<file path="src/rtl/stb_dcache_drain_pkg.sv">
// Shared dcache geometry and the drain FSM state type.
package cache_defs;
  localparam int unsigned DCACHE_ADDR_WIDTH = 32;
  localparam int unsigned DCACHE_DATA_WIDTH = 32;
  localparam int unsigned BLEN              = DCACHE_DATA_WIDTH / 8;

  typedef enum logic [1:0] {
    IDLE    = 2'd0,
    ST_WAIT = 2'd1,
    LD_WAIT = 2'd2
  } drain_state_e;
endpackage

</file>
<file path="src/rtl/stb_dcache_drain_if.sv">
// Single dcache request/ack port shared between store drain and LSU loads.
interface stb_dcache_drain_if;
  import cache_defs::*;

  logic                         dc_req;
  logic                         dc_we;
  logic [DCACHE_ADDR_WIDTH-1:0] dc_addr;
  logic [DCACHE_DATA_WIDTH-1:0] dc_wdata;
  logic [BLEN-1:0]              dc_sel_byte;
  logic                         dc_ack;
  logic [DCACHE_DATA_WIDTH-1:0] dc_rdata;

  modport master (
    output dc_req, dc_we, dc_addr, dc_wdata, dc_sel_byte,
    input  dc_ack, dc_rdata
  );

  modport slave (
    input  dc_req, dc_we, dc_addr, dc_wdata, dc_sel_byte,
    output dc_ack, dc_rdata
  );
endinterface

</file>
<file path="src/rtl/stb_dcache_drain.sv">
// Drains committed stores from the store buffer into the dcache, arbitrating
// the shared port against LSU loads with a bounded load-starvation window.
module stb_dcache_drain
  import cache_defs::*;
#(
  parameter int unsigned LD_STARVE_MAX = 4
) (
  input  logic                         clk,
  input  logic                         rst_n,
  input  logic                         stb_empty,
  input  logic                         stb_full,
  input  logic [DCACHE_ADDR_WIDTH-1:0] stb_addr,
  input  logic [DCACHE_DATA_WIDTH-1:0] stb_wdata,
  input  logic [BLEN-1:0]              stb_sel_byte,
  output logic                         stb_rd_sel,
  output logic                         stb_rd_en,
  input  logic                         lsu_ld_req,
  input  logic [DCACHE_ADDR_WIDTH-1:0] lsu_ld_addr,
  output logic                         lsu_ld_ack,
  output logic [DCACHE_DATA_WIDTH-1:0] lsu_ld_rdata,
  input  logic                         fence_req,
  output logic                         fence_done,
  stb_dcache_drain_if.master           dc
);

  localparam int unsigned CW = $clog2(LD_STARVE_MAX + 1);
  localparam logic [CW-1:0] CNT_MAX = CW'(LD_STARVE_MAX);

  drain_state_e                 state, state_nxt;
  logic [CW-1:0]                starve_cnt;
  logic                         fence_pend;
  logic [DCACHE_ADDR_WIDTH-1:0] ld_addr_q;
  logic                         force_st;
  logic                         grant_st;
  logic                         grant_ld;

  always_comb begin
    state_nxt    = state;
    grant_st     = 1'b0;
    grant_ld     = 1'b0;
    force_st     = fence_pend | stb_full | (starve_cnt == CNT_MAX);
    stb_rd_sel   = 1'b0;
    stb_rd_en    = 1'b0;
    lsu_ld_ack   = 1'b0;
    lsu_ld_rdata = '0;
    fence_done   = fence_pend & stb_empty & (state == IDLE);
    dc.dc_req      = 1'b0;
    dc.dc_we       = 1'b0;
    dc.dc_addr     = '0;
    dc.dc_wdata    = '0;
    dc.dc_sel_byte = '0;

    unique case (state)
      IDLE: begin
        // A pending fence blocks loads even once the buffer is empty.
        if (force_st && !stb_empty) begin
          grant_st  = 1'b1;
          state_nxt = ST_WAIT;
        end else if (lsu_ld_req && !fence_pend) begin
          grant_ld  = 1'b1;
          state_nxt = LD_WAIT;
        end else if (!stb_empty) begin
          grant_st  = 1'b1;
          state_nxt = ST_WAIT;
        end
      end
      ST_WAIT: begin
        stb_rd_sel     = 1'b1;
        dc.dc_req      = 1'b1;
        dc.dc_we       = 1'b1;
        dc.dc_addr     = stb_addr;
        dc.dc_wdata    = stb_wdata;
        dc.dc_sel_byte = stb_sel_byte;
        if (dc.dc_ack) begin
          stb_rd_en = 1'b1;
          state_nxt = IDLE;
        end
      end
      LD_WAIT: begin
        dc.dc_req      = 1'b1;
        dc.dc_addr     = ld_addr_q;
        dc.dc_sel_byte = '1;
        if (dc.dc_ack) begin
          lsu_ld_ack   = 1'b1;
          lsu_ld_rdata = dc.dc_rdata;
          state_nxt    = IDLE;
        end
      end
      default: state_nxt = IDLE;
    endcase
  end

  always_ff @(posedge clk or negedge rst_n) begin
    if (!rst_n) state <= IDLE;
    else        state <= state_nxt;
  end

  always_ff @(posedge clk or negedge rst_n) begin
    if (!rst_n)                             starve_cnt <= '0;
    else if (stb_empty || grant_st)         starve_cnt <= '0;
    else if (grant_ld && starve_cnt != CNT_MAX) starve_cnt <= starve_cnt + 1'b1;
  end

  always_ff @(posedge clk or negedge rst_n) begin
    if (!rst_n)          fence_pend <= 1'b0;
    else if (fence_done) fence_pend <= 1'b0;
    else if (fence_req)  fence_pend <= 1'b1;
  end

  always_ff @(posedge clk or negedge rst_n) begin
    if (!rst_n)        ld_addr_q <= '0;
    else if (grant_ld) ld_addr_q <= lsu_ld_addr;
  end

  a_ld_held: assert property (@(posedge clk) disable iff (!rst_n)
    (state == LD_WAIT) |-> lsu_ld_req);
  a_req_held: assert property (@(posedge clk) disable iff (!rst_n)
    (dc.dc_req && !dc.dc_ack) |=> dc.dc_req);
  a_pop_nonempty: assert property (@(posedge clk) disable iff (!rst_n)
    stb_rd_en |-> !stb_empty);

endmodule

</file>
<file path="src/flat_wrapper.sv">
// flat-port wrapper written by rule: the top's interface ports become plain ports
module stb_dcache_drain_flat import cache_defs::*;
#(
  parameter int unsigned LD_STARVE_MAX = 4
)
  (clk, rst_n, stb_empty, stb_full, stb_addr, stb_wdata, stb_sel_byte, stb_rd_sel, stb_rd_en, lsu_ld_req, lsu_ld_addr, lsu_ld_ack, lsu_ld_rdata, fence_req, fence_done, dc_dc_req, dc_dc_we, dc_dc_addr, dc_dc_wdata, dc_dc_sel_byte, dc_dc_ack, dc_dc_rdata);
  stb_dcache_drain_if dc_i ();
  input  logic clk;
  input  logic rst_n;
  input  logic stb_empty;
  input  logic stb_full;
  input  logic [DCACHE_ADDR_WIDTH-1:0] stb_addr;
  input  logic [DCACHE_DATA_WIDTH-1:0] stb_wdata;
  input  logic [BLEN-1:0] stb_sel_byte;
  output logic stb_rd_sel;
  output logic stb_rd_en;
  input  logic lsu_ld_req;
  input  logic [DCACHE_ADDR_WIDTH-1:0] lsu_ld_addr;
  output logic lsu_ld_ack;
  output logic [DCACHE_DATA_WIDTH-1:0] lsu_ld_rdata;
  input  logic fence_req;
  output logic fence_done;
  output wire logic [$bits(dc_i.dc_req)-1:0] dc_dc_req;
  output wire logic [$bits(dc_i.dc_we)-1:0] dc_dc_we;
  output wire logic [$bits(dc_i.dc_addr)-1:0] dc_dc_addr;
  output wire logic [$bits(dc_i.dc_wdata)-1:0] dc_dc_wdata;
  output wire logic [$bits(dc_i.dc_sel_byte)-1:0] dc_dc_sel_byte;
  input wire logic [$bits(dc_i.dc_ack)-1:0] dc_dc_ack;
  input wire logic [$bits(dc_i.dc_rdata)-1:0] dc_dc_rdata;
  assign dc_dc_req = dc_i.dc_req;
  assign dc_dc_we = dc_i.dc_we;
  assign dc_dc_addr = dc_i.dc_addr;
  assign dc_dc_wdata = dc_i.dc_wdata;
  assign dc_dc_sel_byte = dc_i.dc_sel_byte;
  assign dc_i.dc_ack = dc_dc_ack;
  assign dc_i.dc_rdata = dc_dc_rdata;
  stb_dcache_drain #(.LD_STARVE_MAX(LD_STARVE_MAX)) u_core (.clk(clk), .rst_n(rst_n), .stb_empty(stb_empty), .stb_full(stb_full), .stb_addr(stb_addr), .stb_wdata(stb_wdata), .stb_sel_byte(stb_sel_byte), .stb_rd_sel(stb_rd_sel), .stb_rd_en(stb_rd_en), .lsu_ld_req(lsu_ld_req), .lsu_ld_addr(lsu_ld_addr), .lsu_ld_ack(lsu_ld_ack), .lsu_ld_rdata(lsu_ld_rdata), .fence_req(fence_req), .fence_done(fence_done), .dc(dc_i));
endmodule
</file>
<file path="config.mk">
export PLATFORM = asap7
export DESIGN_NAME = stb_dcache_drain_flat
export DESIGN_NICKNAME = d
export VERILOG_FILES = /design/src/rtl/stb_dcache_drain_pkg.sv /design/src/rtl/stb_dcache_drain_if.sv /design/src/rtl/stb_dcache_drain.sv /design/src/flat_wrapper.sv
export SDC_FILE = /design/constraint.sdc
export NUM_CORES = 1
export LEC_CHECK = 0
export ABC_AREA = 1
export BUFFER_PORTS_ARGS = -buffer_cell BUFx2_ASAP7_75t_R
export CELL_PAD_IN_SITES_DETAIL_PLACEMENT = 1
export CELL_PAD_IN_SITES_GLOBAL_PLACEMENT = 1
export CORE_MARGIN = 0.5
export CORE_UTILIZATION = 27
export CORNER = BC
export CTS_BUF_LIST = BUFx16f_ASAP7_75t_R
export DETAILED_ROUTE_END_ITERATION = 10
export PLACE_DENSITY_LB_ADDON = 0.15
export SLEW_MARGIN = 20
export SYNTH_ARGS = -nofsm -noshare
export SYNTH_HDL_FRONTEND = slang
export SYNTH_SLANG_ARGS = --single-unit
</file>
<file path="constraint.sdc">
# times in ps, capacitances in fF
create_clock -name clk -period 160 [get_ports clk]
set_input_delay 32 -clock clk [delete_from_list [all_inputs] [get_ports clk]]
set_output_delay 32 -clock clk [all_outputs]
set_load 5 [all_outputs]
</file>
## Word-level counts from Yosys, hierarchy flattened

Cells that the tools add are included.

- Add/sub/neg operators: 1
- Eq/ne operators: 6
- Mux-type cells: 26
- Bitwise operators: 4
- Reductions and logical operators: 11

Operator list:

| kind | count |
|---|---|
| $mux 32 | 3 |
| $pmux 32 s2 | 1 |
| $mux 1 | 14 |
| $mux 2 | 4 |
| $pmux 4 s2 | 1 |
| $mux 3 | 2 |
| $ne 4x4->1 const B | 1 |
| $pmux 2 s2 | 1 |
| $reduce_bool 2->1 | 2 |
| $add 3x1->3 const B | 1 |
| $eq 3x3->1 const B | 1 |
| $logic_and 1x1->1 | 3 |
| $ne 3x3->1 const B | 1 |
| $and 1x1->1 | 2 |
| $eq 2x1->1 const B | 1 |
| $eq 2x2->1 const B | 1 |
| $logic_not 1->1 | 2 |
| $logic_not 2->1 | 1 |
| $ne 2x1->1 const B | 1 |
| $or 1x1->1 | 2 |
| $reduce_and 2->1 | 1 |
| $reduce_or 2->1 | 1 |
| $logic_or 1x1->1 | 1 |

- Bits in registers: 38
- Input bits: 139
- Output and inout port bits: 106

## Logic depth before layout (Yosys ltp)

Gate-level depths: netlist of run 1.

- Word-level depth: 8
- Mapped depth: 9

## Least setup slack after synthesis of run 1

OpenSTA, ideal clock, no wires.

- Path kind: register to output
- From: register u_core.state[0]
- To: output port dc_dc_addr[22]
- Arrival: 170.7 ps
- Data required time: 128.0 ps
- Path slack: -42.7 ps
- Stages on the path, launching flop included: 6
- Cells stage by stage: DFFASRHQNx1 -> INVx1 -> NAND2x1 -> INVx1 -> BUFx2 -> AO22x1

- Longest elaborated chain between the ends: 2
- Elaborated cells on any way between the ends: 3

Ends and longest elaborated chain:

| item | line | source |
|---|---|---|
| start, declared | stb_dcache_drain.sv:29 | `drain_state_e state, state_nxt;` |
| start signal, assigned | stb_dcache_drain.sv:95 | `else state <= state_nxt;` |
| $eq 2x2->1 / $eq 2x1->1 (equally long branches) | stb_dcache_drain.sv:53 | `unique case (state)` |
| $pmux 32 s2 (*) | stb_dcache_drain.sv:53 |  |
| end, declared | flat_wrapper.sv:25 | `output wire logic [$bits(dc_i.dc_addr)-1:0] dc_dc_addr;` |

Mark *: on every way between the ends. The rest lies on a longest branch, timed or not.

## Final worst setup path of run 1

- From: register u_core.state[1]
- To: output port dc_dc_addr[28]

Same word-level chain as after synthesis.

==> results.sh, run 1 <==
export IMPL_die_area_sq_um=171.5
export IMPL_synth_main_ff_cell="DFFASRHQNx1"
export IMPL_insertion_delay_ps=32
export IMPL_hp_class="in -> async"
export IMPL_hold_viol=0
export IMPL_dp_hpwl_um=1016
export IMPL_ys_types=24
export IMPL_cts_root_buf="BUFx16f"
export IMPL_cts_tree="done"
export IMPL_ir_drop_uv=9716
export IMPL_grt_pass1_wl_um=1993
export IMPL_grt_ovfl_total=0
export IMPL_start_util_pct=27.62
export IMPL_place_congestion=0.5815
export IMPL_status="finished, violations left"
export IMPL_final_max_slew_viol_count=0
export IMPL_die_y_um=13.10
export IMPL_grt_max_degree=34
export IMPL_violations="negative setup slack"
export IMPL_wl_m2_um=481
export IMPL_worst_slew_pin_transition_ps=53.50
export IMPL_place_inst=692
export IMPL_die_width_um=13.10
export IMPL_io_buffers=244
export IMPL_drc_errors=0
export IMPL_finalWorstSetupSlack_ps=-48.87
export IMPL_min_period_ps=208.9
export IMPL_p_total_mw=3.611
export IMPL_first_pass_iters=4
export IMPL_syn2layout_area_growth_pct=89.15
export IMPL_clock_path_buffers=2
export IMPL_stdcell_area_sq_um=74.74
export IMPL_numCtsBuffers=5
export IMPL_yosysTopAreaCellShare_pct=36.46
export IMPL_vias=4161
export IMPL_period_share_pct=130.5
export IMPL_ys_ff_latch=38
export IMPL_ios=245
export IMPL_final_util_pct=52.24
export IMPL_layout_drive_gt1_share_pct=62.99
export IMPL_synthTopCellsByArea="DFFASRHQNx1 (36%), OAI21x1 (11%), AO22x1 (11%)"
export IMPL_cts_sinks=38
export IMPL_crit_type="reg -> out"
export IMPL_netlist_area_sq_um=39.51
export IMPL_cp_required_ps=128
export IMPL_grt_pass1_vias=4208
export IMPL_synth_top_area_cell="DFFASRHQNx1"
export IMPL_routedWlPerCell_um=1.893
export IMPL_drt_iter0_drc=30
export IMPL_place_ws_ps=-30.47
export IMPL_hold_buffers=0
export IMPL_async_flop_share_pct=100.0
export IMPL_hold_slack_ps=3.764
export IMPL_placed_area_sq_um=63.80
export IMPL_antennaDiodeCount=0
export IMPL_dr_wl_m3_um=637
export IMPL_yosysSeqAreaShare_pct=36.46
export IMPL_leakagePower_nw=50.39
export IMPL_skew_ps=2.471
export IMPL_fin_cells=723
export IMPL_fp_row_count=44
export IMPL_timing_setup_tns_ps=-5124
export IMPL_setup_viol=143
export IMPL_critical_path_startpoint_type="flip-flop"
export IMPL_htreeDepth=2
export IMPL_path_max_fanout=10
export IMPL_synthCells=314
export IMPL_vias_per_cell=5.755
export IMPL_syn_avg_cell_area_sq_um=0.1258
export IMPL_antenna_left=0
export IMPL_rsz0062_at_grt="yes"
export IMPL_core_sq_um=143.1
export IMPL_nets=773
export IMPL_yosys_warnings=1
export IMPL_clock_fmax_mhz=4788
export IMPL_slew_limit_headroom_pct=83.28
export IMPL_power_density_mw_per_mm2=48320
export IMPL_cp_end_kind="primary output"
export IMPL_grt_total_usage_pct=9.194
export IMPL_worstPathArrival_ps=177
export IMPL_wl_m4_um=158
export IMPL_clk_pin_slew_worst_paths_ps=9
export IMPL_drt_total_wl_um=1369
export IMPL_drv_cap=0
-- routing by layer --
| metal | part of all wire (%) | track usage, % | vias up |
|---|---|---|---|
| M1 | - | - | 1620 |
| M2 | 35 | 19.19 | 2096 |
| M3 | 47 | 18.68 | 325 |
| M4 | 12 | 3.700 | 120 |
| M5 | 6.6 | 3.213 | 0 |
| M6 | 0 | 0 | 0 |
| M7 | 0 | 0 | - |
-- cell families after synthesis --
group / synth area share (%)
DFF: 36.46
and+or+nand+nor: 27.34
AOI/OAI and AO/OA: 24.80
xor gates and xnor gates: 0.4059
other: 0.1107
buffers and inverters: 10.89
-- cell type report --
| cell class | count | area, sq um |
|---|---|---|
| Clock buffer | 5 | 1.604 |
| Clock inverter | 3 | 0.2041 |
| Fill cell | 1048 | 68.32 |
| Inverter | 48 | 2.260 |
| Multi-Input combinational cell | 203 | 22.51 |
| Sequential cell | 38 | 14.41 |
| Tap cell | 88 | 2.566 |
| Tie cell | 38 | 1.662 |
| Timing Repair Buffer | 295 | 29.00 |
| Timing Repair inverter | 5 | 0.5249 |
-- worst max-delay path: stages, from the launching register on --
cell         delay [ps]
DFFASRHQNx1          44
BUFx3                21
NAND2x2              15
BUFx6f               18
INVx6                 7
AO22x2               22
BUFx6f               14
-- sequential cells by signal, indices dropped and copies added (netlist names) --
name	count
u_core.fence_pend	1
u_core.starve_cnt	3
u_core.state	2
u_core.ld_addr_q	32
-- placed cells by master, fill, tap and decap left out, types with 3 or more instances in the layout --
cell	Yosys	final
INVx2	1	4
BUFx16f	0	5
BUFx6f	1	78
AO22x2	0	32
AND2x4	0	9
BUFx3	3	63
AO21x2	0	4
NAND2x1	41	30
AOI21x1	4	4
NOR2x1	10	9
AND3x1	32	32
BUFx2	16	139
AND2x2	34	25
DFFASRHQNx1	38	38
INVx6	0	3
TIEHIx1	1	38
INVx1	47	43
OAI21x1	38	38
BUFx4f	3	13
NAND2x2	1	12
-- what timing repair did --
item / in CTS / in global routing
setup buffers: 9 / 3
resized for setup: 254 / 38
pin swaps: 27 / 20
cloned: 6 / 5
setup endpoints to repair: 142 / 144
-- cell usage after synthesis (2+ instances only) --
| cell type | number |
|---|---|
| BUFx3 | 3 |
| OA21x2 | 2 |
| AND3x1 | 32 |
| BUFx2 | 16 |
| AOI21x1 | 4 |
| NAND2x1 | 41 |
| OAI21x1 | 38 |
| DFFASRHQNx1 | 38 |
| INVx1 | 47 |
| AO21x1 | 4 |
| BUFx4f | 3 |
| AO22x1 | 32 |
| NOR2x1 | 10 |
| AND2x2 | 34 |
-- final timing paths --
| check | start | endpoint | slack, ps | cells after the start |
|---|---|---|---|---|
| setup / recovery | u_core.state[1] | dc_dc_addr[28] | -49 | 6 |
| hold / removal | rst_n | u_core.ld_addr_q[19] | 4 | 1 |
| setup reg to reg | u_core.starve_cnt[1] | u_core.ld_addr_q[21] | -19 | 8 |
| hold reg to reg | u_core.ld_addr_q[25] | u_core.ld_addr_q[25] | 38 | 1 |
| max in group asynchronous | rst_n | u_core.ld_addr_q[21] | 106 | 2 |
| min in group clk | lsu_ld_addr[15] | u_core.ld_addr_q[15] | 11 | 3 |
-- where the power goes --
| part | leakage [nW] | switching [mW] | internal, mW |
|---|---|---|---|
| Clock | 1.76 | 0.158 | 0.292 |
| Combinational | 44.2 | 1.23 | 1.19 |
| Sequential | 4.39 | 0.141 | 0.602 |
No activity file was read; power rests on OpenSTA's default activity.
==> inputs of run 2 (changes only) <==
Settings changed: REMOVE_ABC_BUFFERS set to 1.
==> results.sh, run 2 (same netlist as run 1, synthesis figures left out) <==
export IMPL_skew_ps=1.665
export IMPL_setup_viol=144
export IMPL_grt_pass1_wl_um=1966
export IMPL_nets=772
export IMPL_final_max_slew_viol_count=0
export IMPL_rr_worst_depth=9
export IMPL_dp_hpwl_um=998.7
export IMPL_grt_pass1_vias=4095
export IMPL_sequentialPowerShare_pct=22.1
export IMPL_r2r_slack_ps=-33
export IMPL_p_int_mw=1.919
export IMPL_routedWlPerCell_um=1.906
export IMPL_largest_reg_flops=32
export IMPL_cts_tree="done"
export IMPL_path_max_fanout=7
export IMPL_cp_required_ps=128
export IMPL_vias_per_cell=5.784
export IMPL_finalWorstSetupSlack_ps=-52.87
export IMPL_stdcell_area_sq_um=72.08
export IMPL_drt_total_wl_um=1374
export IMPL_die_y_um=13.10
export IMPL_clock_fmax_mhz=4698
export IMPL_drv_cap=0
export IMPL_start_util_pct=27.62
export IMPL_drc_errors=0
export IMPL_io_buffers=244
export IMPL_grt_max_degree=34
export IMPL_r2r_end="u_core.ld_addr_q[11]"
export IMPL_antenna_left=0
export IMPL_hold_slack_ps=11.49
export IMPL_place_congestion=0.5766
export IMPL_swShare_pct=43.28
export IMPL_syn2layout_area_growth_pct=82.43
export IMPL_power_density_mw_per_mm2=46940
export IMPL_clockPowerShare_pct=13.0
export IMPL_path_cells="BUFx3 -> NAND2x2 -> INVx2 -> BUFx6f -> BUFx6f -> AO22x2 -> BUFx6f"
export IMPL_p_total_mw=3.384
export IMPL_cp_end_kind="primary output"
export IMPL_p_sw_mw=1.465
export IMPL_worst_slew_pin_transition_ps=59.09
export IMPL_die_area_sq_um=171.5
export IMPL_crit_type="reg -> out"
export IMPL_critical_path_startpoint_type="flip-flop"
export IMPL_worstPathArrival_ps=181
export IMPL_drt_iter0_drc=93
export IMPL_grt_ovfl_total=0
export IMPL_hp_class="in -> async"
export IMPL_die_width_um=13.10
export IMPL_violations="negative setup slack"
export IMPL_numCtsBuffers=5
export IMPL_grt_total_usage_pct=9.162
export IMPL_hold_viol=0
export IMPL_ios=245
export IMPL_status="finished, violations left"
export IMPL_clock_path_buffers=2
export IMPL_timing_critical_path_mode_cell="BUFx6f"
export IMPL_cts_root_buf="BUFx16f"
export IMPL_worstReg2RegStart="u_core.state[1]"
export IMPL_min_period_ps=212.9
export IMPL_insertion_delay_ps=31
export IMPL_layout_drive_gt1_share_pct=60.19
export IMPL_critical_path_max_stage_delay_ps=42
export IMPL_placed_area_sq_um=62.36
export IMPL_vias=4170
export IMPL_leakagePower_nw=46.27
export IMPL_reg_top3="u_core.ld_addr_q: 32 flops, u_core.starve_cnt: 3 flops, u_core.state: 2 flops"
export IMPL_layout_common_cells="BUFx2 (171), BUFx3 (55), INVx1 (43)"
export IMPL_crit_slowest_cell="DFFASRHQNx1"
export IMPL_combPwrFrac_pct=64.9
export IMPL_rsz0062_at_grt="yes"
export IMPL_first_pass_iters=4
export IMPL_final_util_pct=50.39
export IMPL_worst_path_buf_inv=5
export IMPL_core_sq_um=143.1
export IMPL_slew_limit_headroom_pct=81.53
export IMPL_cts_sinks=38
export IMPL_mostFrequentLayoutCell="BUFx2"
export IMPL_antennaDiodeCount=0
export IMPL_crit_family="buffers and inverters"
export IMPL_fp_row_count=44
export IMPL_clk_pin_slew_worst_paths_ps=9
export IMPL_htreeDepth=2
export IMPL_regMostFlops="u_core.ld_addr_q"
export IMPL_ir_drop_uv=9961
export IMPL_period_share_pct=133.0
[run 2: changes by cell type in the layout (fill, tap and decap cells not counted), moves of 8 or more]
cell / before / now
AND2x2: 25 / 34
AND2x4: 9 / 0
AO22x1: 0 / 22
AO22x2: 32 / 10
BUFx2: 139 / 171
BUFx3: 63 / 55
BUFx4f: 13 / 29
BUFx6f: 78 / 39
NAND2x1: 30 / 20
NAND2x2: 12 / 22
[run 2: final cells by class]
type	count	area, sq um
Multi-Input combinational cell	204	22.28
Sequential cell	38	14.41
Clock inverter	2	0.1312
Fill cell	1057	70.98
Inverter	48	2.187
Tie cell	38	1.662
Timing Repair Buffer	298	27.25
Tap cell	88	2.566
Clock buffer	5	1.604
[run 2: per-layer routing]
| metal | vias to the layer above | routed length (um) | track usage (%) |
|---|---|---|---|
| M2 | 2109 | 489 | 19.98 |
| M4 | 108 | 187 | 3.676 |
| M5 | 0 | 78 | 3.014 |
| M1 | 1618 | - | - |
| M7 | - | 0 | 0 |
| M6 | 0 | 0 | 0 |
| M3 | 335 | 619 | 18.04 |
[run 2: per-stage QoR]
stage          TNS, ps  std cells  worst slack (ps)
2_1_floorplan   -16072        327            -183.0
3_3_place_gp     -2107        690            -21.73
3_5_place_dp     -2422        690            -25.59
4_1_cts          -5544        708            -52.20
5_1_grt          -6553        721            -58.13
6_report         -5753        721            -52.87
[run 2: power by group through the flow]
stage	clock network (mW)	registers [mW]	logic (mW)
after CTS	0.445	0.749	2.09
after global routing	0.457	0.759	2.28
after global placement	0	0.753	1.74
after floorplan	0	0.754	1.16
final	0.441	0.747	2.20
after detailed placement	0	0.753	1.75
[run 2: worst register-to-register path: stages, from the launching register on]
cell and delay, ps:
DFFASRHQNx1 42, BUFx3 20, BUFx3 14, BUFx6f 12, NAND2x2 10, BUFx6f 15, NOR2x2 18, BUFx6f 22
BUFx6f 16, OAI21x1 10
[run 2: worst max-delay path by stage]
stage                           end       startpoint  cells past startpoint  slack (ps)
3_5_place_dp         dc_dc_addr[29]  u_core.state[1]                      6         -26
2_1_floorplan  u_core.starve_cnt[1]  u_core.state[1]                      5        -183
6_report             dc_dc_addr[27]  u_core.state[1]                      7         -53
3_3_place_gp         dc_dc_addr[10]  u_core.state[1]                      6         -22
4_1_cts              dc_dc_addr[24]  u_core.state[0]                      7         -52
5_1_grt              dc_dc_addr[25]  u_core.state[1]                      7         -58
[run 2: what timing repair did]
action | in CTS | in global routing
endpoints found under the hold margin | 6 | 0
pin swaps | 13 | 16
gates cloned | 3 | 7
resized for setup | 157 | 60
setup buffers | 7 | 7
endpoints found under the setup margin | 143 | 143
hold buffers | 1 | 0
==> inputs of run 3 (changes only) <==
Settings changed: GPL_TIMING_DRIVEN set to 0.
==> results.sh, run 3 (same netlist as run 1, synthesis figures left out) <==
export IMPL_hp_class="in -> reg"
export IMPL_clockPowerShare_pct=12.5
export IMPL_cp_end_kind="primary output"
export IMPL_drt_total_wl_um=1576
export IMPL_drt_iter0_drc=80
export IMPL_grt_pass1_vias=4511
export IMPL_grt_total_usage_pct=11.01
export IMPL_clock_path_buffers=2
export IMPL_worstPathArrival_ps=185
export IMPL_hold_slack_ps=10.74
export IMPL_hold_viol=0
export IMPL_period_share_pct=135.5
export IMPL_mostFrequentLayoutCell="BUFx2"
export IMPL_routedWlPerCell_um=2.156
export IMPL_dr_wl_m3_um=750
export IMPL_grt_busiest_layer="M3"
export IMPL_p_sw_mw=1.573
export IMPL_grt_m2_usage_pct=22.36
export IMPL_rsz0062_at_grt="yes"
export IMPL_layout_common_cells="BUFx2 (138), BUFx3 (86), BUFx6f (62)"
export IMPL_violations="negative setup slack"
export IMPL_rr_worst_depth=9
export IMPL_cts_root_buf="BUFx16f"
export IMPL_io_buffers=244
export IMPL_ir_drop_uv=10740
export IMPL_r2r_end="u_core.state[1]"
export IMPL_grt_max_degree=39
export IMPL_slew_limit_headroom_pct=56.45
export IMPL_sequentialPowerShare_pct=20.7
export IMPL_reg_top3="u_core.ld_addr_q: 32 flops, u_core.starve_cnt: 3 flops, u_core.state: 2 flops"
export IMPL_vias_per_cell=6.007
export IMPL_numCtsBuffers=5
export IMPL_die_width_um=13.10
export IMPL_drv_cap=0
export IMPL_die_y_um=13.10
export IMPL_antenna_left=0
export IMPL_vias=4391
export IMPL_worst_slew_pin_transition_ps=139.4
export IMPL_crit_type="reg -> out"
export IMPL_syn2layout_area_growth_pct=98.78
export IMPL_worstHoldPathCells=3
export IMPL_power_density_mw_per_mm2=46010
export IMPL_ios=245
export IMPL_clock_fmax_mhz=4612
export IMPL_grt_ovfl_total=0
export IMPL_layout_drive_gt1_share_pct=63.61
export IMPL_cp_required_ps=128
export IMPL_first_pass_iters=3
export IMPL_place_congestion=0.5841
export IMPL_final_max_slew_viol_count=0
export IMPL_nets=781
export IMPL_hold_path_end="u_core.ld_addr_q[3]"
export IMPL_n_fill_cell=1016
export IMPL_wl_m4_um=185
export IMPL_dp_hpwl_um=957.5
export IMPL_start_util_pct=27.62
export IMPL_setup_viol=144
export IMPL_regMostFlops="u_core.ld_addr_q"
export IMPL_clk_pin_slew_worst_paths_ps=9
export IMPL_skew_ps=1.781
export IMPL_fp_row_count=44
export IMPL_die_area_sq_um=171.5
export IMPL_m4_usage_pct=4.106
export IMPL_status="finished, violations left"
export IMPL_r2r_slack_ps=-25
export IMPL_insertion_delay_ps=31
export IMPL_timing_setup_tns_ps=-5736
export IMPL_drc_errors=0
export IMPL_path_max_fanout=6
export IMPL_cts_sinks=38
export IMPL_hold_buffers=0
export IMPL_use_m3_pct=23.11
export IMPL_min_period_ps=216.8
export IMPL_worstReg2RegStart="u_core.state[0]"
export IMPL_min_from="lsu_ld_addr[3]"
export IMPL_core_sq_um=143.1
export IMPL_antennaDiodeCount=0
export IMPL_combPwrFrac_pct=66.8
export IMPL_p_int_mw=2.041
export IMPL_grt_pass1_wl_um=2321
export IMPL_wl_m2_um=547
export IMPL_finalWorstSetupSlack_ps=-56.84
export IMPL_cts_tree="done"
export IMPL_largest_reg_flops=32
export IMPL_critical_path_startpoint_type="flip-flop"
export IMPL_htreeDepth=2
export IMPL_leakagePower_nw=55.91
export IMPL_swShare_pct=43.52
[run 3: power by group through the flow]
stage               registers [mW]  logic, mW  clock network, mW
floorplan                    0.754       1.16                  0
global placement             0.772       1.66                  0
detailed placement           0.775       1.67                  0
CTS                          0.748       2.31              0.461
global route                 0.759       2.50              0.468
finish                       0.748       2.41              0.453
[run 3: how the worst max path moves through the flow]
stage | start | to | slack (ps)
after floorplan | u_core.state[1] | u_core.starve_cnt[1] | -183
after global placement | u_core.state[1] | u_core.starve_cnt[1] | -216
after detailed placement | u_core.state[0] | dc_dc_addr[29] | -165
after CTS | u_core.state[0] | lsu_ld_rdata[5] | -56
after global routing | u_core.state[1] | dc_dc_addr[28] | -63
final | u_core.state[1] | dc_dc_addr[0] | -57
[run 3: cell type report]
cell class	count	area, sq um	share of cell area, %
Tie cell	38	1.662	2.116
Timing Repair inverter	7	0.6269	0.7982
Inverter	48	2.420	3.081
Clock buffer	5	1.604	2.042
Clock inverter	3	0.2041	0.2599
Timing Repair Buffer	298	29.68	37.79
Multi-Input combinational cell	206	25.37	32.30
Tap cell	88	2.566	3.267
Sequential cell	38	14.41	18.34
[run 3: through the flow]
stage / setup slack (ps) / area [sq um] / total power, mW / util [%] / cells
final: -56.84 / 78.54 / 3.614 / 54.90 / 731
after global routing: -62.87 / 78.54 / 3.723 / 54.90 / 731
after CTS: -55.93 / 77.04 / 3.522 / 53.85 / 724
after detailed placement: -165.1 / 59.94 / 2.444 / 41.90 / 661
after global placement: -215.7 / 59.30 / 2.433 / 41.45 / 659
after floorplan: -183.0 / 38.94 / 1.918 / - / 327
[run 3: worst max-delay path: stages, from the launching register on]
cell and delay (ps):
DFFASRHQNx1 48, BUFx3 20, NAND2x2 22, BUFx6f 20, INVx5 6, AO22x2 19, BUFx6f 14
[run 3: what timing repair did]
action	in CTS	in global routing
setup buffers	39	7
gates resized for setup	322	21
pin swaps	72	30
hold endpoints to repair	0	0
cloned	16	2
setup endpoints to repair	144	143
[run 3: per-layer routing]
layer	up-vias	share of wire, %
M1	1639	-
M2	2295	35
M3	342	48
M4	115	12
M5	0	5.9
M6	0	0
M7	-	0
